$ cat src/rtl/fetch_if_id_stage.sv
// Instruction-fetch stage and IF/ID pipeline register for the RV32I pipeline.
// Issues in-order imem requests, buffers responses, and feeds decode.
module fetch_if_id_stage #(
  parameter int unsigned            ADDR_WIDTH      = 32,
  parameter int unsigned            INST_WIDTH      = 32,
  parameter logic [ADDR_WIDTH-1:0]  RESET_PC        = 32'h0000_0000,
  parameter int unsigned            MAX_OUTSTANDING = 2,
  parameter int unsigned            FIFO_DEPTH      = 2
) (
  input  logic                  clk,
  input  logic                  rst,
  input  logic                  Stall_D,
  input  logic                  Flush_D,
  input  logic                  PCSrc_E,
  input  logic [ADDR_WIDTH-1:0] PCTarget_E,
  output logic                  imem_req_valid,
  input  logic                  imem_req_ready,
  output logic [ADDR_WIDTH-1:0] imem_req_addr,
  input  logic                  imem_rsp_valid,
  input  logic [INST_WIDTH-1:0] imem_rsp_data,
  output logic [INST_WIDTH-1:0] Instruction_D,
  output logic [ADDR_WIDTH-1:0] PC_D,
  output logic [ADDR_WIDTH-1:0] PCPlus4_D,
  output logic                  Valid_D
);

  localparam int unsigned CW = $clog2(MAX_OUTSTANDING + FIFO_DEPTH + 1);
  localparam int unsigned PW = (FIFO_DEPTH > 1) ? $clog2(FIFO_DEPTH) : 1;
  localparam logic [INST_WIDTH-1:0] NOP  = INST_WIDTH'(32'h0000_0013);
  localparam logic [ADDR_WIDTH-1:0] FOUR = ADDR_WIDTH'(4);

  logic [ADDR_WIDTH-1:0] pc_f;
  logic [ADDR_WIDTH-1:0] rsp_pc;
  logic [CW-1:0]         outstanding;
  logic [CW-1:0]         drop_count;
  logic [CW-1:0]         fifo_count;
  logic [PW-1:0]         rd_ptr;
  logic [PW-1:0]         wr_ptr;
  logic [ADDR_WIDTH-1:0] fifo_pc   [FIFO_DEPTH];
  logic [INST_WIDTH-1:0] fifo_inst [FIFO_DEPTH];

  logic credit_ok;
  logic accept;
  logic push;
  logic pop;
  logic fifo_nonempty;

  function automatic logic [PW-1:0] ptr_next(input logic [PW-1:0] p);
    return (p == PW'(FIFO_DEPTH - 1)) ? '0 : p + 1'b1;
  endfunction

  always_comb begin
    fifo_nonempty  = (fifo_count != '0);
    credit_ok      = ((outstanding + fifo_count) < CW'(FIFO_DEPTH)) &&
                     (outstanding < CW'(MAX_OUTSTANDING));
    imem_req_valid = !rst && !PCSrc_E && credit_ok;
    accept         = imem_req_valid && imem_req_ready;
    push           = imem_rsp_valid && (drop_count == '0) && !PCSrc_E;
    pop            = !PCSrc_E && !Flush_D && !Stall_D && fifo_nonempty;
  end

  assign imem_req_addr = pc_f;

  always_ff @(posedge clk) begin
    if (rst) begin
      pc_f        <= RESET_PC;
      rsp_pc      <= RESET_PC;
      outstanding <= '0;
      drop_count  <= '0;
      fifo_count  <= '0;
      rd_ptr      <= '0;
      wr_ptr      <= '0;
    end else begin
      outstanding <= outstanding + CW'(accept) - CW'(imem_rsp_valid);
      if (PCSrc_E) begin
        pc_f       <= PCTarget_E;
        rsp_pc     <= PCTarget_E;
        fifo_count <= '0;
        rd_ptr     <= '0;
        wr_ptr     <= '0;
        // Every request still in flight after a redirect is stale; this equals
        // drop_count + outstanding - rsp when nothing was already marked for dropping.
        drop_count <= outstanding - CW'(imem_rsp_valid);
      end else begin
        if (accept)
          pc_f <= pc_f + FOUR;
        if (imem_rsp_valid && (drop_count != '0))
          drop_count <= drop_count - 1'b1;
        if (push) begin
          wr_ptr <= ptr_next(wr_ptr);
          rsp_pc <= rsp_pc + FOUR;
        end
        if (pop)
          rd_ptr <= ptr_next(rd_ptr);
        fifo_count <= fifo_count + CW'(push) - CW'(pop);
      end
    end
  end

  always_ff @(posedge clk) begin
    if (!rst && push) begin
      fifo_pc[wr_ptr]   <= rsp_pc;
      fifo_inst[wr_ptr] <= imem_rsp_data;
    end
  end

  always_ff @(posedge clk) begin
    if (rst) begin
      Instruction_D <= NOP;
      PC_D          <= '0;
      PCPlus4_D     <= '0;
      Valid_D       <= 1'b0;
    end else if (PCSrc_E || Flush_D) begin
      Instruction_D <= NOP;
      Valid_D       <= 1'b0;
    end else if (Stall_D) begin
      Instruction_D <= Instruction_D;
      Valid_D       <= Valid_D;
    end else if (fifo_nonempty) begin
      Instruction_D <= fifo_inst[rd_ptr];
      PC_D          <= fifo_pc[rd_ptr];
      PCPlus4_D     <= fifo_pc[rd_ptr] + FOUR;
      Valid_D       <= 1'b1;
    end else begin
      Instruction_D <= NOP;
      Valid_D       <= 1'b0;
    end
  end

endmodule

$ cat config.mk
export PLATFORM = ihp-sg13g2
export DESIGN_NAME = fetch_if_id_stage
export DESIGN_NICKNAME = d
export VERILOG_FILES = /design/src/rtl/fetch_if_id_stage.sv
export SDC_FILE = /design/constraint.sdc
export NUM_CORES = 1
export LEC_CHECK = 0
export BUFFER_PORTS_ARGS = -buffer_cell sg13g2_buf_2
export CAP_MARGIN = 20
export CORE_MARGIN = 20
export CORE_UTILIZATION = 55
export DETAILED_ROUTE_END_ITERATION = 12
export HOLD_SLACK_MARGIN = 0.15
export MAX_ROUTING_LAYER = Metal4
export PLACE_DENSITY = 0.85
export SLEW_MARGIN = 20
export SYNTH_ARGS = -nofsm -noshare
export SYNTH_HDL_FRONTEND = slang
export SYNTH_SLANG_ARGS = --single-unit
$ cat constraint.sdc
create_clock -name clk -period 2.3 [get_ports clk]
set_clock_uncertainty 0.2 [all_clocks]
set_input_delay 0.23 -clock clk [delete_from_list [all_inputs] [get_ports clk]]
set_output_delay 0.23 -clock clk [all_outputs]
set_load 0.05 [all_outputs]
==> run metrics, run 1 <==
placed cells 1,898; final slew viol count 0; Max IR drop VDD 8.72 mV; CP top delay family buffers and inverters; gpl congestion 0.659; crit-path cells dlygate4sd3_1 > buf_2 > nand2b_1 > nor3_1 > nand4_1 > buf_1 > buf_2 > mux2_1 > dlygate4sd3_1; Final ANT Viol Nets 0; Setup Crit Path Kind input pin to flop; NumNets Final 2,271; clock buffer depth 3; CP Capture Type flop; Initial Utilization 55.9%; IO buf count 200; H-tree depth 3; via count 13,078; Mapped Area 26,200 µm²; FF-to-FF End Instruction_D[24]; Sw Pwr 2.53 mW; Yosys reg bits 297; minimum clock period 2.22 ns; largest net degree at the start of global routing 9; Tapcell Cnt 0; setup TNS 0 ns; Critical Path Source Type input pin; initial antenna violation count 0; arrival time worst endpoint 2.20 ns; most frequent cells in the layout dfrbpq_1 (297), tiehi (297), dlygate4sd3_1 (253), buf_2 (207), mux2_1 (187); Setup crit start imem_rsp_valid; root buf cell buf_8; Routed WL 62,900 µm; # setup viols final 0; Setup Slack @ Placement 0.306 ns; combinational power share 12.4%; Hold Crit Class flop to flop; Final Cycle Share 96.6%; slowest stage cell, crit path dlygate4sd3_1; TritonCTS Buffers 47; fraction of layout cells with a size suffix above 1 12.1%; vias per cell 5.94; die area 66,800 µm²; Pwr Density 388 nW/µm²; register share of total power 56.4%; crit path max fanout 8; power share of the clock group 31.2%; syn_area_per_cell 19.0 µm²; stages on the worst setup path 9; ant diodes 0; Avg WL per Cell 28.6 µm; chip height 258 µm; DIE WIDTH 258 µm; first-pass GRT wire length 96,700 µm; status complete, no violations; clock slew at reported path FFs 0.03 ns; clock latency on the worst-skew pair 0.30 ns; Max Cap Viol 0; Syn-to-layout area delta 38.8%; vias in the first global route 13,525; Worst Setup EP fifo_inst[1][2]; Iteration-0 DRC Markers 855; Highest Clock Rate 450 MHz; total core area 47,000 µm²; Internal 11.6 mW; part of the Yosys area used for sequential elements 55.4%; # rows 57; CP bufs+invs 5; CTS tree done; LEAKAGE 977 nW; Unique masters post-synth 36; grt ovf 0; Worst EP required 2.28 ns; worst relative slew slack 84.9%; Slew @ Worst Pin 0.377 ns; DRC Markers 0; fin cells 2,202; clock sink count 297; IO Count 201; fin worst setup slack 0.0775 ns; placed wire-length estimate 41,100 µm; pins over their fanout limit 0; GRT Total Usage 17.0%; endpoints failing hold 0; Reg2Reg Depth 9; switching portion of total power 17.9%; PnR Total Power 14.1 mW; R2R Setup Slk 0.12 ns; Post-Syn Instances 1,381; final hold slack 0.140 ns; max incr delay on CP 0.40 ns; RSZ-0062 raised after global routing no; Yosys warning count 1; drt first pass iters 5
-- layer usage --
layer	up-vias	GRT usage, %	routed length [µm]
Metal1	6438	-	-
Metal2	6172	32.4	34000
Metal3	468	17.7	25800
Metal4	0	0.608	3190
Metal5	-	-	0
-- metrics by stage --
stage               area, µm²  util, %
floorplan               28400        -
finish                  36400     77.6
detailed placement      30200     64.4
global route            36400     77.6
global placement        30200     64.4
CTS                     36400     77.5
-- what timing repair did --
action                     4_1_cts  5_1_grt
gates resized for setup          0        4
setup buffers                    0        0
hold endpoints to repair       252        1
hold buffers                   252        1
setup endpoints to repair        0       16
-- flip-flops by register name, summed over array words and instances, names as in the netlist, named ones only --
signal / cells
Instruction_D: 32
PCPlus4_D: 30
PC_D: 32
Valid_D: 1
drop_count: 3
fifo_count: 3
fifo_inst: 64
fifo_pc: 64
imem_req_addr: 31
outstanding: 3
rd_ptr: 1
rsp_pc: 31
wr_ptr: 1
-- how the worst min path moves through the flow --
stage	slack (ns)	cells past startpoint	start	endpoint
3_3_place_gp	0.08	2	PCPlus4_D[17]	PCPlus4_D[17]
4_1_cts	0.15	2	Instruction_D[8]	Instruction_D[8]
5_1_grt	0.15	1	fifo_pc[1][28]	fifo_pc[1][28]
2_1_floorplan	0.07	2	fifo_pc[1][21]	fifo_pc[1][21]
6_report	0.14	1	fifo_pc[1][28]	fifo_pc[1][28]
3_5_place_dp	0.08	2	PCPlus4_D[17]	PCPlus4_D[17]
-- area by class of cell --
class	instances	area, µm²
timing repair buffer	592	6980
sequential	297	14500
multi-input combinational	945	10600
clock inverter	1	5.44
clock buffer	50	2070
fill	1753	10500
tie	297	2160
inverter	20	112
-- worst reg2reg max path: stages, from the launching register on --
cell	delay, ns
dfrbpq_1	0.24
buf_1	0.14
buf_1	0.19
buf_1	0.20
buf_1	0.20
buf_2	0.20
mux2_1	0.19
a22oi_1	0.07
nor2_1	0.05
dlygate4sd3_1	0.38
-- cell families after synthesis --
logic type,synth area share (%)
AOI/OAI and AO/OA,8.32
muxes,12.9
xor gates and xnor gates,2.82
other,0.0277
buffers and inverters,4.32
and+or+nand+nor,16.1
DFF,55.4
-- Yosys cell counts --
| master | n | share of area [%] |
|---|---|---|
| and3_1 | 5 | 0.24 |
| xnor2_1 | 23 | 1.3 |
| nand2_1 | 71 | 2.0 |
| nand3_1 | 65 | 2.2 |
| nor2_2 | 1 | 0.041 |
| inv_2 | 2 | 0.055 |
| o21ai_1 | 68 | 2.4 |
| mux2_1 | 187 | 13 |
| nor2b_1 | 14 | 0.48 |
| buf_1 | 69 | 1.9 |
| xor2_1 | 28 | 1.5 |
| or4_1 | 4 | 0.22 |
| a221oi_1 | 6 | 0.33 |
| and2_1 | 23 | 0.80 |
| nor4_2 | 1 | 0.083 |
| nor3_2 | 2 | 0.12 |
| nand4_1 | 30 | 1.2 |
| nor4_1 | 10 | 0.41 |
| nor2_1 | 145 | 4.0 |
| buf_2 | 40 | 1.4 |
| a22oi_1 | 48 | 2.0 |
| inv_1 | 18 | 0.37 |
| or3_1 | 1 | 0.048 |
| buf_4 | 6 | 0.33 |
| tiehi | 1 | 0.028 |
| a21oi_1 | 90 | 3.1 |
| dfrbpq_1 | 297 | 55 |
| buf_8 | 3 | 0.27 |
| or2_1 | 11 | 0.38 |
| a21o_1 | 10 | 0.48 |
| nor2b_2 | 1 | 0.048 |
| a21oi_2 | 1 | 0.055 |
| nor3_1 | 61 | 2.1 |
| and4_1 | 8 | 0.44 |
| nand3b_1 | 12 | 0.58 |
| nand2b_1 | 19 | 0.66 |
-- power by group through the flow --
stage	Clock, mW	Combinational [mW]	Sequential (mW)
floorplan	0	0.782	7.98
global placement	0	1.07	7.99
detailed placement	0	1.10	8.02
CTS	4.40	1.65	7.94
global route	4.61	1.86	8.01
finish	4.41	1.74	7.97
No activity file was read; power rests on OpenSTA's default activity.
==> inputs of run 2 (changes only) <==
--- a/config.mk
+++ b/config.mk
@@ -5,9 +5,9 @@
 export SDC_FILE = /design/constraint.sdc
 export NUM_CORES = 1
 export LEC_CHECK = 0
+export ABC_AREA = 1
 export BUFFER_PORTS_ARGS = -buffer_cell sg13g2_buf_2
 export CAP_MARGIN = 20
-export CORE_MARGIN = 20
 export CORE_UTILIZATION = 55
 export DETAILED_ROUTE_END_ITERATION = 12
 export HOLD_SLACK_MARGIN = 0.15
@@ -17,3 +17,4 @@
 export SYNTH_ARGS = -nofsm -noshare
 export SYNTH_HDL_FRONTEND = slang
 export SYNTH_SLANG_ARGS = --single-unit
+export TNS_END_PERCENT = 20
==> run 2 against run 1 <==
  * The flow now finishes with violations (negative setup slack)
  * Via count rose by 22%
  * Worst setup slack lost 0.57 ns
  * Utilization grew 4.4 points
  * Die area shrank 4.4%
  * Fmax fell by 20%
  * Synthesized cell count increased by 19%
  * Flip-flop and latch count stayed put
  * Global-route usage rose by 3.2 points
  * Sequential share of layout area decreased by 2.0 points
  * Worst hold slack gained 0.016 ns
  * Non-clock buffer count up 193
  * Register-to-register slack worse by 0.61 ns
==> run metrics, run 2 <==
final hold slack 0.156 ns; crit path max fanout 2; post-synthesis xor/xnor area fraction 1.95%; Yosys top cell area share 55.8%; placed cell area 30,900 µm²; clock slew at reported path FFs 0.03 ns; Max Cap Viol 0; fin cells 2,666; Max IR drop VDD 8.85 mV; Final Cell Area 38,400 µm²; Unique masters post-synth 29; max incr delay on CP 0.19 ns; most common cell after layout, fill and taps aside tiehi; Worst EP required 2.26 ns; # setup viols final 26; Mapped Area 26,100 µm²; fraction of layout cells with a size suffix above 1 13.2%; Pwr Density 412 nW/µm²; pins over their fanout limit 0; Area contributors post-synth dfrbpq_1 (56%), a21oi_1 (9.1%), nand2_1 (5.5%); minimum clock period 2.79 ns; DRC Markers 0; setup TNS -5.75 ns; most frequent CP cell buf_1; Highest Clock Rate 358 MHz; syn_area_per_cell 15.9 µm²; violated checks negative setup slack; top-count cell post-synth dfrbpq_1; Compound-Gate Fraction of Synth Area 16.7%; LEAKAGE 891 nW; Final Cycle Share 121%; final slew viol count 0; largest net degree at the start of global routing 9; total core area 46,800 µm²; clock sink count 297; gpl congestion 0.675; clock buffer depth 3; main combinational cell family by area after synthesis simple AND/OR/NAND/NOR gates; Yosys warning count 1; Metal3 wire length 29,200 µm; placed cells 2,255; Yosys reg bits 297; Metal4 WL post-DR 7430 µm; Critical Path Source Type flop; IO Count 201; via count 15,997; CTS tree done; ant diodes 0; Post-Syn Instances 1,643; main flop type after synthesis dfrbpq_1; first-pass GRT wire length 112,000 µm; NumNets Final 2,735; Iteration-0 DRC Markers 1,553; die area 63,900 µm²; drt first pass iters 5; Final ANT Viol Nets 0; worst relative slew slack 84.8%; # rows 57; GRT Total Usage 20.1%; fin worst setup slack -0.491 ns; IO buf count 200; Hold Crit Class flop to flop; arrival time worst endpoint 2.75 ns; largest registers fifo_inst (64), fifo_pc (64); DRT Metal2 WL 38,300 µm; Tapcell Cnt 0; mux contribution to synthesized area 1.75%; WHS Path Cells 2; root buf cell buf_8; Reg2Reg Depth 30; chip height 253 µm; Avg WL per Cell 28.1 µm; Setup Slack @ Placement -0.167 ns; vias in the first global route 15,543; Simple-Gate Fraction of Synth Area 17.1%; TritonCTS Buffers 47; endpoints failing hold 0; grt ovf 0; part of the Yosys area used for sequential elements 55.8%; Synth area leader dfrbpq_1; DIE WIDTH 253 µm; initial antenna violation count 0; Initial Utilization 55.7%; H-tree depth 3; top cells by count, synth dfrbpq_1 (297), a21oi_1 (262), nand2_1 (198), nor2_1 (167), inv_1 (159); Setup Crit Path Kind flop to flop; status complete, but fails checks; slowest stage cell, crit path dfrbpq_2; clock latency on the worst-skew pair 0.31 ns; Routed WL 74,900 µm; Syn-to-layout area delta 47.3%; RSZ-0062 raised after global routing yes; placed wire-length estimate 41,800 µm; uppermost layer routed Metal4; most frequent cells in the layout tiehi (297), dfrbpq_1 (290), dlygate4sd3_1 (282), buf_1 (269), a21oi_1 (256); Slew @ Worst Pin 0.382 ns; PnR Total Power 15.8 mW; CP Capture Type flop; Util after Layout 82.0%; vias per cell 6.00
==> run 2: changes by cell type in the layout (fill, tap and decap cells not counted), sizes merged, moves of 86 or more <==
cell,change
mux2,-162
nand2,+132
a21oi,+172
o21ai,+86
buf,+164
inv,+144
==> run 2: kinds of logic (layout without fill, tap and decap cells) <==
logic type,Yosys count,after routing
xor gates and xnor gates,35,35
buffers and inverters,273,1000
muxes,25,25
AOI/OAI and AO/OA,463,463
DFF,297,297
other,1,297
and+or+nand+nor,549,549
==> run 2: critical path: cells and delay by family (launching register included) <==
kind                   cells  cell delay (ns)
AND/OR/NAND/NOR            6             0.52
AO/OA/AOI/OAI              3             0.28
flip-flops                 1             0.19
buffers and inverters     21             1.45
==> run 2: final timing paths <==
kind	start	to	slack, ns
min	imem_req_addr[24]	imem_req_addr[24]	0.16
max reg2reg	rsp_pc[3]	rsp_pc[10]	-0.49
min reg2reg	imem_req_addr[24]	imem_req_addr[24]	0.16
max	rsp_pc[3]	rsp_pc[10]	-0.49
==> run 2: final cells by class <==
type                    count  area (µm²)
repair buffers            785        8780
tie cells                 297        2160
clock inverters             1        5.44
inverters                 164         909
multi-input cells        1072        9910
fillers                  1562        8450
flip-flops and latches    297       14600
clock buffers              50        2070
==> run 2: where the power goes <==
part           internal [mW]  switching (mW)
combinational           1.56            1.40
sequential              8.08           0.287
clock                   2.87            1.60
==> run 2: per-layer routing <==
metal | up-vias | track usage (%)
Metal4 | 0 | 1.34
Metal2 | 7484 | 39.0
Metal3 | 1072 | 20.1
Metal5 | - | -
Metal1 | 7441 | -
==> run 2: timing repair <==
| item | 4_1_cts | 5_1_grt |
|---|---|---|
| setup buffers | 76 | 33 |
| endpoints found under the setup margin | 17 | 66 |
| endpoints found under the hold margin | 272 | 0 |
| gates resized for setup | 17 | 46 |
| hold buffers | 282 | 0 |
| pin swaps | 8 | 19 |
